## src/rtl/tick_delay_pkg.sv

```systemverilog
// ============================================================================
// Module      : tick_delay_pkg
// Description : Shared types, default sizing and the delay clamp helper for
//               the tick-delay timer.
//               Contents: delay_t (delay field type), DEFAULT_MAX_DELAY,
//               DEFAULT_RESET_DELAY, DELAY_W, clamp_delay().
// Revision    : 1.0 - initial release
// ============================================================================
`default_nettype none

package tick_delay_pkg;

  localparam int unsigned DEFAULT_MAX_DELAY   = 64;
  localparam int unsigned DEFAULT_RESET_DELAY = 4;
  localparam int unsigned DELAY_W             = $clog2(DEFAULT_MAX_DELAY + 1);

  typedef logic [DELAY_W-1:0] delay_t;

  // Forces a requested delay into the legal range 1..max_d.
  function automatic delay_t clamp_delay(input delay_t d, input delay_t max_d);
    if (d == '0) begin
      return delay_t'(1);
    end
    if (d > max_d) begin
      return max_d;
    end
    return d;
  endfunction

endpackage

`default_nettype wire

```

## src/rtl/tick_delay_if.sv

```systemverilog
// ============================================================================
// Module      : tick_delay_if
// Description : Signal bundle between the pulse source (master) and the
//               tick-delay timer (slave).
//               master drives : timer_input, delay, delay_load
//               slave drives  : timer_output, busy, delay_active
// Revision    : 1.0 - initial release
// ============================================================================
`default_nettype none

interface tick_delay_if;
  import tick_delay_pkg::*;

  logic   timer_input;
  delay_t delay;
  logic   delay_load;
  logic   timer_output;
  logic   busy;
  delay_t delay_active;

  modport master (
    output timer_input,
    output delay,
    output delay_load,
    input  timer_output,
    input  busy,
    input  delay_active
  );

  modport slave (
    input  timer_input,
    input  delay,
    input  delay_load,
    output timer_output,
    output busy,
    output delay_active
  );

endinterface

`default_nettype wire

```

## src/rtl/bit_ring_buffer.sv

```systemverilog
// ============================================================================
// Module      : bit_ring_buffer
// Description : Circular buffer of DEPTH single-bit samples. One bit is
//               written per clock; rd_bit presents the sample taken
//               (offset-1) clocks before the one being written now.
//               Ports: clk, rst_n (async, active low), wr_bit (sample in),
//               offset (delay in ticks, 1..DEPTH), rd_bit (delayed sample,
//               combinational, registered by the parent).
// Revision    : 1.0 - initial release
// ============================================================================
`default_nettype none

module bit_ring_buffer #(
  parameter int unsigned DEPTH = 64,
  parameter int unsigned OFF_W = $clog2(DEPTH + 1)
) (
  input  logic             clk,
  input  logic             rst_n,
  input  logic             wr_bit,
  input  logic [OFF_W-1:0] offset,
  output logic             rd_bit
);

  localparam int unsigned PTR_W = $clog2(DEPTH);
  // One extra bit so wp + DEPTH + 1 - offset never underflows.
  localparam int unsigned IDX_W = OFF_W + 1;

  logic [DEPTH-1:0] r_mem;
  logic [PTR_W-1:0] r_wp;
  logic [IDX_W-1:0] w_sum;
  logic [PTR_W-1:0] w_rd_ptr;
  logic             w_direct;

  // offset 1 means the sample being written is the one to present, so it
  // bypasses storage entirely.
  assign w_direct = (offset <= OFF_W'(1));

  always_comb begin
    w_sum    = IDX_W'(r_wp) + IDX_W'(DEPTH + 1) - IDX_W'(offset);
    w_rd_ptr = PTR_W'((w_sum >= IDX_W'(DEPTH)) ? (w_sum - IDX_W'(DEPTH)) : w_sum);
  end

  assign rd_bit = w_direct ? wr_bit : r_mem[w_rd_ptr];

  // A slot is zeroed once its sample has been handed out, so every slot
  // outside the live window holds 0. That keeps a later increase of the
  // delay from resurrecting pulses that were already delivered.
  always_ff @(posedge clk or negedge rst_n) begin
    if (!rst_n) begin
      r_mem <= '0;
      r_wp  <= '0;
    end else begin
      if (!w_direct) begin
        r_mem[w_rd_ptr] <= 1'b0;
      end
      r_mem[r_wp] <= w_direct ? 1'b0 : wr_bit;
      r_wp        <= (r_wp == PTR_W'(DEPTH - 1)) ? '0 : (r_wp + PTR_W'(1));
    end
  end

endmodule

`default_nettype wire

```

## src/rtl/tick_delay_timer.sv

```systemverilog
// ============================================================================
// Module      : tick_delay_timer
// Description : Programmable tick-delay timer. timer_output reproduces
//               timer_input delayed by delay_active clock ticks. New delays
//               are applied only while no 1 is in flight, so pulses are
//               never lost or duplicated.
//               Ports: clk, rst_n (async assert, active low),
//               bus (slave): timer_input, delay, delay_load in;
//                            timer_output, busy, delay_active out.
// Revision    : 1.0 - initial release
// ============================================================================
`default_nettype none

module tick_delay_timer
  import tick_delay_pkg::*;
#(
  parameter int unsigned MAX_DELAY   = DEFAULT_MAX_DELAY,
  parameter int unsigned RESET_DELAY = DEFAULT_RESET_DELAY
) (
  input  logic         clk,
  input  logic         rst_n,
  tick_delay_if.slave  bus
);

  delay_t r_delay_active;
  delay_t r_pending_val;
  delay_t r_ones;
  logic   r_pending;
  logic   r_out;
  logic   r_busy;

  delay_t w_req;
  delay_t w_ones_next;
  delay_t w_active_next;
  delay_t w_pending_val_next;
  logic   w_pending_next;
  logic   w_busy_next;
  logic   w_quiet;
  logic   w_ring_bit;

  bit_ring_buffer #(
    .DEPTH (MAX_DELAY),
    .OFF_W (DELAY_W)
  ) u_ring (
    .clk    (clk),
    .rst_n  (rst_n),
    .wr_bit (bus.timer_input),
    .offset (r_delay_active),
    .rd_bit (w_ring_bit)
  );

  assign w_req = clamp_delay(bus.delay, delay_t'(MAX_DELAY));

  always_comb begin
    // The sample leaving the window on this edge is exactly the one that
    // is on the output right now.
    w_ones_next = r_ones;
    if (bus.timer_input && !r_out && (r_ones != r_delay_active)) begin
      w_ones_next = r_ones + delay_t'(1);
    end else if (!bus.timer_input && r_out && (r_ones != '0)) begin
      w_ones_next = r_ones - delay_t'(1);
    end

    // Window empty and nothing entering: safe point to switch delay.
    w_quiet = (r_ones == '0) && !bus.timer_input;

    w_active_next      = r_delay_active;
    w_pending_next     = r_pending;
    w_pending_val_next = r_pending_val;

    if (bus.delay_load) begin
      if (w_req == r_delay_active) begin
        w_pending_next = 1'b0;
      end else if (!r_busy && !bus.timer_input) begin
        w_active_next  = w_req;
        w_pending_next = 1'b0;
      end else begin
        w_pending_next     = 1'b1;
        w_pending_val_next = w_req;
      end
    end else if (r_pending && w_quiet) begin
      w_active_next  = r_pending_val;
      w_pending_next = 1'b0;
    end

    w_busy_next = (w_ones_next != '0) || w_pending_next;
  end

  always_ff @(posedge clk or negedge rst_n) begin
    if (!rst_n) begin
      r_delay_active <= delay_t'(RESET_DELAY);
      r_pending_val  <= delay_t'(RESET_DELAY);
      r_pending      <= 1'b0;
      r_ones         <= '0;
      r_out          <= 1'b0;
      r_busy         <= 1'b0;
    end else begin
      r_delay_active <= w_active_next;
      r_pending_val  <= w_pending_val_next;
      r_pending      <= w_pending_next;
      r_ones         <= w_ones_next;
      r_out          <= w_ring_bit;
      r_busy         <= w_busy_next;
    end
  end

  assign bus.timer_output = r_out;
  assign bus.busy         = r_busy;
  assign bus.delay_active = r_delay_active;

endmodule

`default_nettype wire

```

## src/flat_wrapper.sv

```systemverilog
// flat-port wrapper written by rule: the top's interface ports become plain ports
module tick_delay_timer_flat import tick_delay_pkg::*;
#(
  parameter int unsigned MAX_DELAY   = DEFAULT_MAX_DELAY,
  parameter int unsigned RESET_DELAY = DEFAULT_RESET_DELAY
)
  (clk, rst_n, bus_timer_input, bus_delay, bus_delay_load, bus_timer_output, bus_busy, bus_delay_active);
  tick_delay_if bus_i ();
  input  logic clk;
  input  logic rst_n;
  input wire logic [$bits(bus_i.timer_input)-1:0] bus_timer_input;
  input wire logic [$bits(bus_i.delay)-1:0] bus_delay;
  input wire logic [$bits(bus_i.delay_load)-1:0] bus_delay_load;
  output wire logic [$bits(bus_i.timer_output)-1:0] bus_timer_output;
  output wire logic [$bits(bus_i.busy)-1:0] bus_busy;
  output wire logic [$bits(bus_i.delay_active)-1:0] bus_delay_active;
  assign bus_i.timer_input = bus_timer_input;
  assign bus_i.delay = bus_delay;
  assign bus_i.delay_load = bus_delay_load;
  assign bus_timer_output = bus_i.timer_output;
  assign bus_busy = bus_i.busy;
  assign bus_delay_active = bus_i.delay_active;
  tick_delay_timer #(.MAX_DELAY(MAX_DELAY), .RESET_DELAY(RESET_DELAY)) u_core (.clk(clk), .rst_n(rst_n), .bus(bus_i));
endmodule
```

## config.mk

```make
export PLATFORM = ihp-sg13g2
export DESIGN_NAME = tick_delay_timer_flat
export DESIGN_NICKNAME = d
export VERILOG_FILES = /design/src/rtl/tick_delay_pkg.sv /design/src/rtl/tick_delay_if.sv /design/src/rtl/bit_ring_buffer.sv /design/src/rtl/tick_delay_timer.sv /design/src/flat_wrapper.sv
export SDC_FILE = /design/constraint.sdc
export NUM_CORES = 1
export LEC_CHECK = 0
export BUFFER_PORTS_ARGS = -buffer_cell sg13g2_buf_2
export CORE_ASPECT_RATIO = 0.6
export CORE_MARGIN = 20
export CORE_UTILIZATION = 60
export CTS_CLUSTER_DIAMETER = 80
export DETAILED_ROUTE_END_ITERATION = 7
export PLACE_DENSITY = 0.85
export RECOVER_POWER = 25
export SYNTH_ARGS = -nofsm -noshare
export SYNTH_HDL_FRONTEND = slang
export SYNTH_HIERARCHICAL = 1
export SYNTH_SLANG_ARGS = --single-unit
```

## constraint.sdc

```tcl
create_clock -name clk -period 3.25 [get_ports clk]
set_input_delay 0.975 -clock clk [delete_from_list [all_inputs] [get_ports clk]]
set_output_delay 0.975 -clock clk [all_outputs]
set_load 0.02 [all_outputs]
```

## ihp-sg13g2_excerpts/config.mk

```make
# Excerpt of ihp-sg13g2/config.mk
# The design's config.mk overrides what is set with ?=.
export DONT_USE_CELLS += \
sg13g2_lgcp_1 \
sg13g2_sighold \
sg13g2_slgcp_1 \
sg13g2_dfrbp_2
export CORE_MARGIN ?= 17.5
export PLACE_DENSITY ?= 0.65
export MIN_ROUTING_LAYER    ?= Metal2
export MAX_ROUTING_LAYER    ?= Metal5
```

## ihp-sg13g2_excerpts/tech.lef

```lef
# Excerpt of ihp-sg13g2/lef/sg13g2_tech.lef
LAYER Metal2
  TYPE ROUTING ;
  DIRECTION VERTICAL ;
  PITCH 0.48 ;
  WIDTH 0.20 ;
END Metal2
LAYER Metal3
  TYPE ROUTING ;
  DIRECTION HORIZONTAL ;
  PITCH 0.42 ;
  WIDTH 0.20 ;
END Metal3
LAYER Metal4
  TYPE ROUTING ;
  DIRECTION VERTICAL ;
  PITCH 0.48 ;
  WIDTH 0.20 ;
END Metal4
LAYER Metal5
  TYPE ROUTING ;
  DIRECTION HORIZONTAL ;
  PITCH 0.42 ;
  WIDTH 0.20 ;
END Metal5
# Excerpt of ihp-sg13g2/lef/sg13g2_stdcell.lef
SITE CoreSite
  CLASS CORE ;
  SIZE 0.48 BY 3.78 ;
END CoreSite
```

## ihp-sg13g2_excerpts/setRC.tcl

```tcl
# Excerpt of ihp-sg13g2/setRC.tcl
# kohm/um and pF/um, for estimates until the routed wires are extracted.
set_layer_rc -layer Metal2 -resistance 2.53519E-03 -capacitance 1.69121E-04
set_layer_rc -layer Metal3 -resistance 1.54329E-03 -capacitance 1.82832E-04
set_layer_rc -layer Metal4 -resistance 6.31424E-04 -capacitance 1.66454E-04
set_layer_rc -layer Metal5 -resistance 6.84051E-04 -capacitance 8.57431E-05
set_wire_rc -signal -resistance 2.07259E-03 -capacitance 1.73072E-04
set_wire_rc -clock -resistance 2.48603E-03 -capacitance 1.44812E-04
```

## ihp-sg13g2_excerpts/cells.lib

```liberty
/* An excerpt, not the whole library; the values are those that the flow read. It holds, for a
   selection of cell families, the type with the most instances after synthesis of run 1. Some cells
   of the worst setup path after layout of run 1 are included. Delay tables are given for some arcs
   of that path, cut to the rows and columns near its slews and loads. Other cells, attributes and
   tables are omitted. */
/* ihp-sg13g2/lib/sg13g2_stdcell_typ_1p20V_25C.lib */
library (sg13g2_stdcell_typ_1p20V_25C) {
  delay_model : table_lookup;
  capacitive_load_unit (1,pf);
  leakage_power_unit : "1pW";
  time_unit : "1ns";
  voltage_unit : "1V";
  nom_temperature : 25;
  nom_voltage : 1.2;
  operating_conditions (sg13g2_stdcell_typ_1p20V_25C) {
    process : 1;
    temperature : 25;
    voltage : 1.2;
  }
  lu_table_template (TIMING_DELAY_7x7ds1) {
    variable_1 : input_net_transition;
    variable_2 : total_output_net_capacitance;
  }
  cell (sg13g2_a21oi_1) {
    area : 9.072;
    cell_leakage_power : 114.477;
    pin (Y) {
      direction : "output";
      function : "!((A1*A2)+B1)";
      max_capacitance : 0.3;
      timing () {
        related_pin : "A2";
        timing_sense : negative_unate;
        timing_type : combinational;
        cell_fall (TIMING_DELAY_7x7ds1) {
          index_1 ("0.174, 0.3294, 0.6408");
          index_2 ("0.001, 0.0234");
          values ( \
            "0.0914559, 0.207923", \
            "0.117786, 0.261257", \
            "0.153592, 0.344823" \
          );
        }
      }
    }
    pin (A1) {
      direction : "input";
      capacitance : 0.00301392;
    }
    pin (A2) {
      direction : "input";
      capacitance : 0.00304949;
    }
    pin (B1) {
      direction : "input";
      capacitance : 0.00287829;
    }
  }
  cell (sg13g2_dfrbpq_1) {
    area : 48.9888;
    cell_leakage_power : 510.516;
    pin (Q) {
      direction : "output";
      function : "IQ";
      max_capacitance : 0.3;
      timing () {
        related_pin : "CLK";
        timing_sense : non_unate;
        timing_type : rising_edge;
        cell_fall (TIMING_DELAY_7x7ds1) {
          index_1 ("0.0186, 0.0966");
          index_2 ("0.0234, 0.039");
          values ( \
            "0.209118, 0.243731", \
            "0.246853, 0.281603" \
          );
        }
      }
    }
    pin (CLK) {
      direction : "input";
      capacitance : 0.00276968;
    }
    pin (D) {
      direction : "input";
      capacitance : 0.00141962;
    }
    pin (RESET_B) {
      direction : "input";
      capacitance : 0.00508666;
    }
    ff (IQ,IQN) {
      clear : "RESET_B'";
      clocked_on : "CLK";
      next_state : "D";
    }
  }
  cell (sg13g2_inv_1) {
    area : 5.4432;
    pin (Y) {
      direction : "output";
      function : "!(A)";
      max_capacitance : 0.3;
      timing () {
        related_pin : "A";
        timing_sense : negative_unate;
        timing_type : combinational;
        cell_rise (TIMING_DELAY_7x7ds1) {
          index_1 ("0.0186, 0.0966");
          index_2 ("0.0234, 0.039, 0.0648");
          values ( \
            "0.0848969, 0.128137, 0.199515", \
            "0.127379, 0.172342, 0.243951" \
          );
        }
      }
    }
    pin (A) {
      direction : "input";
      capacitance : 0.00286745;
    }
  }
  cell (sg13g2_mux2_1) {
    area : 18.144;
    cell_leakage_power : 246.339;
    pin (X) {
      direction : "output";
      function : "(!S*A0)+(S*A1)";
      max_capacitance : 0.3;
    }
    pin (A0) {
      direction : "input";
      capacitance : 0.00278055;
    }
    pin (A1) {
      direction : "input";
      capacitance : 0.00288461;
    }
    pin (S) {
      direction : "input";
      capacitance : 0.00505031;
    }
  }
  cell (sg13g2_nor2_1) {
    area : 7.2576;
    cell_leakage_power : 82.9235;
    pin (Y) {
      direction : "output";
      function : "!(A+B)";
      max_capacitance : 0.3;
    }
    pin (A) {
      direction : "input";
      capacitance : 0.00304068;
    }
    pin (B) {
      direction : "input";
      capacitance : 0.00291906;
    }
  }
  cell (sg13g2_or4_1) {
    area : 14.5152;
    pin (X) {
      direction : "output";
      function : "(A+B+C+D)";
      max_capacitance : 0.3;
      timing () {
        related_pin : "C";
        timing_sense : positive_unate;
        timing_type : combinational;
        cell_rise (TIMING_DELAY_7x7ds1) {
          index_1 ("0.3294, 0.6408");
          index_2 ("0.001, 0.0234, 0.039");
          values ( \
            "0.166645, 0.238558, 0.282223", \
            "0.218197, 0.297693, 0.340291" \
          );
        }
      }
    }
    pin (A) {
      direction : "input";
      capacitance : 0.00258785;
    }
    pin (B) {
      direction : "input";
      capacitance : 0.00249715;
    }
    pin (C) {
      direction : "input";
      capacitance : 0.00246439;
    }
    pin (D) {
      direction : "input";
      capacitance : 0.00238229;
    }
  }
  cell (sg13g2_xnor2_1) {
    area : 14.5152;
    pin (Y) {
      direction : "output";
      function : "!(A^B)";
      max_capacitance : 0.3;
      timing () {
        related_pin : "A";
        timing_sense : non_unate;
        timing_type : combinational;
        cell_fall (TIMING_DELAY_7x7ds1) {
          index_1 ("0.0186, 0.0966");
          index_2 ("0.0234, 0.039");
          values ( \
            "0.143705, 0.208369", \
            "0.180533, 0.245791" \
          );
        }
      }
    }
    pin (A) {
      direction : "input";
      capacitance : 0.00562179;
    }
    pin (B) {
      direction : "input";
      capacitance : 0.00508831;
    }
  }
}
```

### The excerpt's cells in the synthesized netlist of run 1

Instances and area:

| cell type | count | area (um^2) |
|---|---|---|
| dfrbpq_1 | 94 | 4604.9 |
| mux2_1 | 89 | 1614.8 |
| a21oi_1 | 80 | 725.8 |
| nor2_1 | 79 | 573.4 |
| inv_1 | 77 | 419.1 |
| xnor2_1 | 16 | 232.2 |
| or4_1 | 6 | 87.1 |
| other types (34) | 279 | 2844.0 |
| total | 720 | 11101.3 |

### Slew, load and delay along the final worst setup path of run 1

Loads are pin plus wire capacitance. Wire resistance can move a delay away from a plain table lookup.

| launch | value |
|---|---|
| path kind | flip-flop to flip-flop |
| clock arrival at the launching flip-flop | 0.2906 ns |

Arc by arc:

| cell type | pins | transitions | input wire delay (ns) | slew at the input (ns) | load (pF) | cell delay (ns) | output arrival (ns) |
|---|---|---|---|---|---|---|---|
| dfrbpq_1 | CLK -> Q | rise -> fall | 0.0000 | 0.0281 | 0.0261 | 0.2195 | 0.5101 |
| inv_1 | A -> Y | fall -> rise | 0.0002 | 0.0856 | 0.0496 | 0.1950 | 0.7054 |
| inv_1 | A -> Y | rise -> fall | 0.0008 | 0.2060 | 0.0124 | 0.1088 | 0.8149 |
| a221oi_1 | B2 -> Y | fall -> rise | 0.0001 | 0.0804 | 0.0354 | 0.4365 | 1.2515 |
| or4_1 | C -> X | rise -> rise | 0.0007 | 0.4902 | 0.0078 | 0.2162 | 1.4685 |
| and4_1 | B -> X | rise -> rise | 0.0001 | 0.0536 | 0.0146 | 0.1914 | 1.6600 |
| xnor2_1 | A -> Y | rise -> fall | 0.0001 | 0.0824 | 0.0312 | 0.2063 | 1.8664 |
| nor2_2 | B -> Y | fall -> rise | 0.0001 | 0.1995 | 0.0565 | 0.2744 | 2.1409 |
| a21oi_1 | A2 -> Y | rise -> fall | 0.0009 | 0.2592 | 0.0052 | 0.1302 | 2.2721 |
| mux2_1 | A0 -> X | fall -> fall | 0.0000 | 0.1370 | 0.0094 | 0.1700 | 2.4421 |

| at the end point | value |
|---|---|
| data arrival time | 2.4422 ns |
| data required time | 3.4252 ns |
| path slack | 0.9830 ns |

==> run summary, run 1 <==
- result of the run: complete, but fails checks
- violated checks: fanout limit
- number of nets in the synthesized netlist: 731
- Via Count: 5401
- clock root buffer master: sg13g2_buf_8
- Clock transition at path regs: 30 ps
- routed wire length on Metal3: 11500 um
- worst min path class: reg -> reg
- placer's final routability congestion estimate: 0.504
- Num Clock Sinks: 94
- final layout net count: 764
- Top Ports: 20
- Die Area: 0.0313 mm^2
- Tmin final: 2270 ps
- number of buffers inserted during clock tree synthesis: 17
- starting density of the core: 0.621
- area of the core: 0.0179 mm^2
- slew margin rel.: 0.744
- share of the synthesized area in compound gates (AO/OA/AOI/OAI): 0.125
- setup repair after global routing missed its margin: no
- Max-cap violations: 0
- Mapped Cells: 720
- Chip Width: 216 um
- synthesized area divided by synthesized cell count: 15.4 um^2
- largest net degree at the start of global routing: 17
- Metal4 routed wirelength: 1060 um
- number of violations reported at the end of detailed-routing iteration 0: 369
- Worst Setup End Kind: register
- Worst VDD drop: 10.8 mV
- Top Layer Used: Metal5
- cell repeated most along the worst path: sg13g2_inv_1
- total count of max-transition violations in the final report: 0
- simple logic cell fraction of the synthesized area: 0.190
- post-route Metal2 wirelength: 10900 um
- leading cell types by total area after synthesis: sg13g2_dfrbpq_1 41%, sg13g2_mux2_1 15%, sg13g2_a21oi_1 6.5%, sg13g2_nor2_1 5.2%, sg13g2_inv_1 3.8%
- Wirelength per Cell: 31.4 um
- core occupancy in the finished layout: 0.663
- clock insertion delay at the later pin of the skew report: 300 ps
- post-synthesis xor/xnor area fraction: 0.0366
- Worst Tran Pin Value: 642 ps
- floorplan die height: 145 um
- remaining antenna violation count after routing: 0
- residual overflow from global routing: 0
- Detailed Place HPWL: 18100 um
- standard cell area after detailed placement: 0.0111 mm^2
- post-route worst hold slack: 322 ps
- main combinational cell family by area after synthesis: simple AND/OR/NAND/NOR gates
- Hold Violations, Final: 0
- first-pass GRT wire length: 36700 um
- required time worst endpoint: 3430 ps
- clk buf depth: 2
- Layout Skew: 12.1 ps
- Pleak: 458 nW
- post-DR vias/cell: 7.17
- first-pass detailed-route iteration total: 5
- Finish-stage setup viols: 0
- Seq/Total Area, Yosys: 0.415
- post-synthesis mux area share: 0.149
- CP Cell Sequence: inv_1 > inv_1 > a221oi_1 > or4_1 > and4_1 > xnor2_1 > nor2_2 > a21oi_1 > mux2_1
- commonest non-fill, non-tap cell in the layout: sg13g2_dfrbpq_1
- commonest non-fill, non-tap cells in the layout: 94 x sg13g2_dfrbpq_1, 89 x sg13g2_mux2_1, 81 x sg13g2_a21oi_1
- number of tap cells inserted: 0
- H-tree depth: 4
- critical path startpoint category: register
- Worst path top cell family by delay: simple AND/OR/NAND/NOR gates
- cell taking the most area after synthesis: sg13g2_dfrbpq_1
- Critical-path top delay cell: sg13g2_a221oi_1
- row cnt: 27
- CTS tree: done
- largest fanout on the critical path: 8
- synthesis-stage register bit count: 94
- total of warnings raised by yosys: 5
- via count of the first global-routing pass: 5287
- synth unique cells: 41
- Port Buf Inserts: 19
- number of buffer and inverter instances along the worst setup path: 2
- DRC violation count after routing: 0
- fraction of final layout cells sized beyond drive strength 1: 0.0770
- netlist area before placement: 0.0111 mm^2
- detailed-route wire length: 23700 um
- total power after layout: 4.81 mW
- Post-Route Setup TNS: 0 ps
- post-CTS resize count: 0
- biggest cell delay along the critical path: 440 ps
- count of hold-fix buffers inserted at cts: 0
- # diodes: 0
- area share of the largest cell type after synthesis: 0.415
- arrival time reported for the critical path endpoint: 2440 ps
- total setup buffers inserted after CTS: 0
- Max Freq: 0.441 GHz
- cell area power density: 406 mW/mm^2
- main flop type after synthesis: sg13g2_dfrbpq_1
- final non-filler cell area: 0.0118 mm^2
- GRT Resource Usage Total: 0.103
- number of antenna violations at the first check in global routing: 0
- pins over their fanout limit: 1
- CP Class: reg -> reg
- final worst-path cycle share: 0.698
- signed area change from the synthesized netlist to the final layout: 6.72%
## cells in the mapped netlist (5+ instances only)
| cell | number |
|---|---|
| sg13g2_a21oi_1 | 80 |
| sg13g2_a221oi_1 | 8 |
| sg13g2_a22oi_1 | 27 |
| sg13g2_and2_1 | 12 |
| sg13g2_buf_1 | 37 |
| sg13g2_buf_2 | 6 |
| sg13g2_dfrbpq_1 | 94 |
| sg13g2_inv_1 | 77 |
| sg13g2_mux2_1 | 89 |
| sg13g2_nand2_1 | 41 |
| sg13g2_nand2b_1 | 16 |
| sg13g2_nand3_1 | 9 |
| sg13g2_nand4_1 | 12 |
| sg13g2_nor2_1 | 79 |
| sg13g2_nor2_2 | 9 |
| sg13g2_nor2b_1 | 18 |
| sg13g2_nor3_1 | 11 |
| sg13g2_o21ai_1 | 23 |
| sg13g2_or2_1 | 5 |
| sg13g2_or4_1 | 6 |
| sg13g2_xnor2_1 | 16 |
| sg13g2_xor2_1 | 12 |
## sequential cells by signal, indices dropped and copies added (netlist names)
| signal | count |
|---|---|
| u_core/bus.timer_output | 1 |
| u_core/bus.delay_active | 7 |
| u_core/bus.busy | 1 |
| u_core/u_ring/r_mem | 64 |
| u_core/r_ones | 7 |
| u_core/r_pending | 1 |
| u_core/r_pending_val | 7 |
| u_core/u_ring/r_wp | 6 |
## metrics by stage
step | setup WS, ps | cells
floorplan | 1310 | 720
global placement | 1070 | 734
detailed placement | 1010 | 734
CTS | 1040 | 753
global route | 862 | 753
finish | 983 | 753
## layer usage
layer / GRT usage / vias to the layer above
Metal2: 0.226 / 2589
Metal4: 0.00112 / 15
Metal5: 0.00293 / -
Metal3: 0.183 / 239
Metal1: - / 2558
## path summary, 6_finish.rpt
kind,startpoint,end,slack (ps),depth (start not counted)
max,u_core/bus.delay_active[2]$_DFFE_PN1P_,u_core/u_ring/r_mem[25]$_DFFE_PN0P_,980,9
max reg2reg,u_core/bus.delay_active[2]$_DFFE_PN1P_,u_core/u_ring/r_mem[25]$_DFFE_PN0P_,980,9
min,u_core/r_pending_val[3]$_DFFE_PN0P_,u_core/r_pending_val[3]$_DFFE_PN0P_,320,1
max in group asynchronous,rst_n,u_core/u_ring/r_mem[31]$_DFFE_PN0P_,1490,4
min reg2reg,u_core/r_pending_val[3]$_DFFE_PN0P_,u_core/r_pending_val[3]$_DFFE_PN0P_,320,1
min in group asynchronous,rst_n,u_core/r_ones[0]$_DFF_PN0_,970,1
## final cells by class
type / instances / area, um^2
clock buffers: 17 / 749
fillers: 826 / 6030
multi-input cells: 497 / 5550
flip-flops and latches: 94 / 4600
repair buffers: 66 / 512
clock inverters: 2 / 10.9
inverters: 77 / 419
## power by group
| part | switching [mW] | total (mW) | internal [mW] |
|---|---|---|---|
| clock | 0.349 | 1.09 | 0.738 |
| sequential | 0.190 | 2.24 | 2.05 |
| combinational | 0.920 | 1.48 | 0.563 |
## logic make-up after synthesis
group                  after synthesis
AND/OR/NAND/NOR                    237
AO/OA/AOI/OAI                      141
buffers and inverters              129
flip-flops                          94
multiplexers                        91
XOR/XNOR                            28
(Power assumes the default switching activity.)
==> run 2: changes to the inputs <==
--- a/config.mk
+++ b/config.mk
@@ -8,7 +8,7 @@
 export BUFFER_PORTS_ARGS = -buffer_cell sg13g2_buf_2
 export CORE_ASPECT_RATIO = 0.6
 export CORE_MARGIN = 20
-export CORE_UTILIZATION = 60
+export CORE_UTILIZATION = 57
 export CTS_CLUSTER_DIAMETER = 80
 export DETAILED_ROUTE_END_ITERATION = 7
 export PLACE_DENSITY = 0.85
==> constraint.sdc (replaced) <==
create_clock -name clk -period 1.9 [get_ports clk]
set_input_delay 0.57 -clock clk [delete_from_list [all_inputs] [get_ports clk]]
set_output_delay 0.57 -clock clk [all_outputs]
set_load 0.02 [all_outputs]
==> run 2 against run 1 <==
  * The flow still finishes with violations (fanout limit)
  * Clock power up 72%
  * Sequential share of layout area shrank 1.1 points
  * Critical path depth shrank 2
  * Register-to-register slack worse by 930 ps
==> run summary, run 2 (synthesis results as in run 1) <==
- largest fanout on the critical path: 8
- Critical-path top delay cell: sg13g2_nor3_1
- violated checks: fanout limit
- Pleak: 473 nW
- Top Ports: 20
- row cnt: 27
- signed area change from the synthesized netlist to the final layout: 9.76%
- CP Cell Sequence: buf_1 > or4_1 > nor3_1 > buf_1 > nor3_1 > a21oi_1 > mux2_1
- H-tree depth: 4
- # diodes: 0
- biggest cell delay along the critical path: 620 ps
- number of violations reported at the end of detailed-routing iteration 0: 336
- Top Layer Used: Metal5
- fraction of power spent switching nets: 0.304
- max FFs per register: 64
- worst min path class: reg -> reg
- final layout net count: 796
- Die Area: 0.0326 mm^2
- capture endpoint of the worst hold path: u_core/r_pending_val[2]$_DFFE_PN1P_
- Num Clock Sinks: 94
- smallest setup slack after layout: 55.0 ps
- worst-case register-to-register setup slack: 60 ps
- switching power summed over all nets: 2.58 mW
- Max Freq: 0.542 GHz
- Worst Tran Pin Value: 767 ps
- hold wc startpoint: u_core/r_pending_val[2]$_DFFE_PN1P_
- via count of the first global-routing pass: 5473
- Wirelength per Cell: 30.9 um
- first-pass GRT wire length: 37100 um
- Worst VDD drop: 17.3 mV
- post-DR vias/cell: 6.97
- register with the highest flop count: u_core/u_ring/r_mem
- Metal4 routed wirelength: 1170 um
- reg-to-reg startpoint: u_core/bus.delay_active[1]$_DFFE_PN0P_
- count of hold-fix buffers inserted at cts: 0
- combinational power share: 0.324
- Layout Skew: 14.5 ps
- commonest non-fill, non-tap cell in the layout: sg13g2_dfrbpq_1
- depth of the worst register-to-register path: 7
- total count of max-transition violations in the final report: 0
- number of fill cells: 844
- Port Buf Inserts: 19
- Detailed Place HPWL: 18800 um
- Via Count: 5474
- pins over their fanout limit: 1
- Finish-stage setup viols: 0
- hold path depth: 1
- commonest non-fill, non-tap cells in the layout: 94 x sg13g2_dfrbpq_1, 89 x sg13g2_mux2_1, 80 x sg13g2_a21oi_1
- Max-cap violations: 0
- Clock transition at path regs: 30 ps
- fraction of final layout cells sized beyond drive strength 1: 0.0904
- largest net degree at the start of global routing: 17
- placer's final routability congestion estimate: 0.555
- post-route Metal2 wirelength: 10400 um
- starting density of the core: 0.604
- GRT Resource Usage Total: 0.0997
- Chip Width: 220 um
- placement-stage worst setup slack: 38.2 ps
- slew margin rel.: 0.694
- final worst-path cycle share: 0.971
- detailed-route wire length: 24300 um
- clock insertion delay at the later pin of the skew report: 310 ps
- dpl cells: 760
- clock root buffer master: sg13g2_buf_8
- residual overflow from global routing: 0
- required time worst endpoint: 2080 ps
- CP Class: reg -> reg
- Worst path top cell family by delay: simple AND/OR/NAND/NOR gates
- capture point of the worst reg-to-reg path: u_core/u_ring/r_mem[53]$_DFFE_PN0P_
- Worst Setup End Kind: register
- post-route worst hold slack: 321 ps
- Hold Violations, Final: 0
- Post-Route Setup TNS: 0 ps
- routed wire length on Metal3: 12300 um
- first-pass detailed-route iteration total: 5
- number of buffer and inverter instances along the worst setup path: 2
- result of the run: complete, but fails checks
- cell area power density: 695 mW/mm^2
- number of tap cells inserted: 0
- number of antenna violations at the first check in global routing: 0
- share of power burned in registers: 0.454
- FF+latch area: 0.00460 mm^2
- total power after layout: 8.47 mW
- CTS tree: done
- floorplan die height: 148 um
- setup repair after global routing missed its margin: yes
- number of buffers inserted during clock tree synthesis: 17
- clk buf depth: 2
- clock share of power: 0.221
- cell-internal power: 5.90 mW
- Tmin final: 1840 ps
- remaining antenna violation count after routing: 0
- critical path startpoint category: register
- area taken by multi-input logic gates: 0.00556 mm^2
- DRC violation count after routing: 0
- area of the core: 0.0184 mm^2
- arrival time reported for the critical path endpoint: 2020 ps
- final std cells w/o fill: 785
-- run 2: repair_timing --
item,CTS,global route
gates resized for setup,0,1
setup buffers,0,6
setup endpoints to repair,0,64
-- run 2: cell type report --
class / instances / share of cell area
Timing Repair Buffer: 98 / 0.0692
Sequential cell: 94 / 0.378
Clock buffer: 17 / 0.0615
Multi-Input combinational cell: 497 / 0.456
Inverter: 77 / 0.0344
Clock inverter: 2 / 0.000893
-- run 2: through the flow --
step / utilization / instance area [um^2]
after floorplan: - / 11100
after global placement: 0.615 / 11300
after detailed placement: 0.615 / 11300
after CTS: 0.657 / 12100
after global routing: 0.663 / 12200
final: 0.663 / 12200
-- run 2: how the worst max path moves through the flow --
stage,to,startpoint,cells after the start
2_1_floorplan,u_core/u_ring/r_mem[32]$_DFFE_PN0P_,u_core/bus.delay_active[1]$_DFFE_PN0P_,10
3_3_place_gp,u_core/bus.delay_active[2]$_DFFE_PN1P_,bus_delay[4],8
3_5_place_dp,u_core/bus.delay_active[2]$_DFFE_PN1P_,bus_delay[4],8
4_1_cts,u_core/u_ring/r_mem[30]$_DFFE_PN0P_,u_core/bus.delay_active[1]$_DFFE_PN0P_,8
5_1_grt,u_core/u_ring/r_mem[53]$_DFFE_PN0P_,u_core/bus.delay_active[1]$_DFFE_PN0P_,7
6_report,u_core/u_ring/r_mem[53]$_DFFE_PN0P_,u_core/bus.delay_active[1]$_DFFE_PN0P_,7
-- run 2: worst register-to-register path, stage delays in order, from the launching register on --
cell	delay, ps
sg13g2_dfrbpq_1	270
sg13g2_buf_1	170
sg13g2_or4_1	120
sg13g2_nor3_1	70
sg13g2_buf_1	130
sg13g2_nor3_1	620
sg13g2_a21oi_1	210
sg13g2_mux2_1	150
-- run 2: power groups by stage --
| stage | clock network [mW] | logic, mW | registers, mW |
|---|---|---|---|
| 6_report | 1.87 | 2.75 | 3.85 |
| 5_1_grt | 1.96 | 2.93 | 3.89 |
| 4_1_cts | 1.89 | 2.56 | 3.84 |
| 3_5_place_dp | 0 | 2.54 | 3.86 |
| 3_3_place_gp | 0 | 2.42 | 3.85 |
| 2_1_floorplan | 0 | 1.88 | 3.76 |
-- run 2: per-layer routing --
layer | up-vias | global-route usage
Metal4 | 32 | 0.00207
Metal2 | 2541 | 0.206
Metal5 | - | 0.00309
Metal3 | 265 | 0.189
Metal1 | 2636 | -
==> run 3: changes to the inputs <==
--- a/config.mk
+++ b/config.mk
@@ -13,6 +13,7 @@
 export DETAILED_ROUTE_END_ITERATION = 7
 export PLACE_DENSITY = 0.85
 export RECOVER_POWER = 25
+export SETUP_SLACK_MARGIN = 0.1
 export SYNTH_ARGS = -nofsm -noshare
 export SYNTH_HDL_FRONTEND = slang
 export SYNTH_HIERARCHICAL = 1
==> run 3 against run 2 <==
  * The flow still finishes with violations (fanout limit)
  * Clock skew decreased by 4.5 ps
  * Count of clock-buffer cells in the layout did not move
  * Power grew 2.0%
==> run summary, run 3 (synthesis results as in run 1) <==
- hold wc startpoint: u_core/r_pending_val[2]$_DFFE_PN1P_
- placer's final routability congestion estimate: 0.555
- first-pass detailed-route iteration total: 5
- number of buffers inserted during clock tree synthesis: 17
- commonest non-fill, non-tap cells in the layout: 92 x sg13g2_dfrbpq_1, 89 x sg13g2_mux2_1, 80 x sg13g2_a21oi_1
- clock insertion delay at the later pin of the skew report: 300 ps
- Pleak: 466 nW
- post-DR vias/cell: 7.04
- worst min path class: reg -> reg
- post-route Metal2 wirelength: 10600 um
- Post-Route Setup TNS: 0 ps
- critical path startpoint category: register
- Top Ports: 20
- Max-cap violations: 0
- remaining antenna violation count after routing: 0
- largest fanout on the critical path: 8
- Clock transition at path regs: 30 ps
- GRT Resource Usage Total: 0.100
- largest net degree at the start of global routing: 17
- number of tap cells inserted: 0
- clock root buffer master: sg13g2_buf_8
- first-pass GRT wire length: 37300 um
- number of violations reported at the end of detailed-routing iteration 0: 340
- number of fill cells: 840
- final layout net count: 806
- arrival time reported for the critical path endpoint: 2010 ps
- # diodes: 0
- Num Clock Sinks: 94
- Detailed Place HPWL: 18800 um
- routed wire length on Metal3: 12400 um
- slew margin rel.: 0.830
- result of the run: complete, but fails checks
- worst setup path startpoint: u_core/u_ring/r_wp[4]$_DFF_PN0_
- residual overflow from global routing: 0
- required time worst endpoint: 2080 ps
- CP Class: reg -> reg
- area taken by multi-input logic gates: 0.00559 mm^2
- Metal4 routed wirelength: 1380 um
- Via Count: 5593
- DRC violation count after routing: 0
- setup repair after global routing missed its margin: yes
- register with the highest flop count: u_core/u_ring/r_mem
- via count of the first global-routing pass: 5521
- Chip Width: 220 um
- Max Freq: 0.546 GHz
- Worst VDD drop: 16.3 mV
- max FFs per register: 64
- fraction of final layout cells sized beyond drive strength 1: 0.111
- Worst Setup End Kind: register
- Port Buf Inserts: 19
- CTS tree: done
- area of the core: 0.0184 mm^2
- signed area change from the synthesized netlist to the final layout: 11.0%
- H-tree depth: 4
- total count of max-transition violations in the final report: 0
- Wirelength per Cell: 31.2 um
- total power after layout: 8.64 mW
- FF+latch area: 0.00461 mm^2
- clk buf depth: 2
- starting density of the core: 0.604
- detailed-route wire length: 24800 um
- Finish-stage setup viols: 0
- Worst Tran Pin Value: 425 ps
- final worst-path cycle share: 0.963
- Tmin final: 1830 ps
- number of antenna violations at the first check in global routing: 0
- reg-to-reg startpoint: u_core/u_ring/r_wp[4]$_DFF_PN0_
- count of hold-fix buffers inserted at cts: 0
- violated checks: fanout limit
- floorplan die height: 148 um
- pins over their fanout limit: 1
- row cnt: 27
- commonest non-fill, non-tap cell in the layout: sg13g2_dfrbpq_1
- Die Area: 0.0326 mm^2
- Hold Violations, Final: 0
- cell area power density: 701 mW/mm^2
- Layout Skew: 10.1 ps
-- run 3: cell types whose count changed in the layout (fill, tap and decap cells not counted), sizes merged --
cell	previous run	this run
buf	115	125
-- run 3: per-layer routing --
metal	vias to the layer above	global-route usage	part of all wire
Metal2	2579	0.207	0.43
Metal3	326	0.188	0.50
Metal1	2651	-	-
Metal5	-	0.00437	0.019
Metal4	37	0.00193	0.056
-- run 3: per-stage QoR --
stage          hold WS, ps  std cells   util  area [um^2]  setup slack [ps]
2_1_floorplan          299        720      -        11100               220
3_3_place_gp           311        760  0.615        11300              99.9
3_5_place_dp           312        760  0.615        11300              38.2
4_1_cts                323        787  0.664        12200              79.7
5_1_grt                336        795  0.671        12300              52.6
6_report               319        795  0.671        12300              70.0
-- run 3: area by class of cell --
cell class / count / area share
Multi-Input combinational cell: 497 / 0.454
Sequential cell: 94 / 0.374
Timing Repair Buffer: 108 / 0.0767
Clock buffer: 17 / 0.0608
Inverter: 77 / 0.0340
Clock inverter: 2 / 0.000883
-- run 3: what timing repair did --
| item | CTS | global route |
|---|---|---|
| pin swaps | 6 | 5 |
| setup endpoints to repair | 48 | 63 |
| gates cloned | 0 | 0 |
| setup buffers | 8 | 8 |
| gates resized for setup | 0 | 14 |
-- run 3: report_power, final --
group | switching [mW] | internal [mW]
Combinational | 1.70 | 1.21
Clock | 0.611 | 1.26
Sequential | 0.340 | 3.52
-- run 3: path summary, 6_finish.rpt --
path	endpoint	slack, ps	cells past startpoint
setup / recovery	u_core/u_ring/r_mem[46]$_DFFE_PN0P_	70	9
hold / removal	u_core/r_pending_val[2]$_DFFE_PN1P_	320	1
setup reg to reg	u_core/u_ring/r_mem[46]$_DFFE_PN0P_	70	9
hold reg to reg	u_core/r_pending_val[2]$_DFFE_PN1P_	320	1
max in group asynchronous	u_core/u_ring/r_mem[20]$_DFFE_PN0P_	790	3
min in group asynchronous	u_core/r_ones[5]$_DFF_PN0_	560	1
-- run 3: critical path: stages, from the launching register on --
cell and delay [ps]:
sg13g2_dfrbpq_1 280, sg13g2_buf_2 170, sg13g2_xor2_1 290, sg13g2_nand2_1 170
sg13g2_nand2_1 80, sg13g2_a22oi_1 120, sg13g2_buf_1 130, sg13g2_nor2_2 190
sg13g2_a21oi_1 130, sg13g2_mux2_1 150
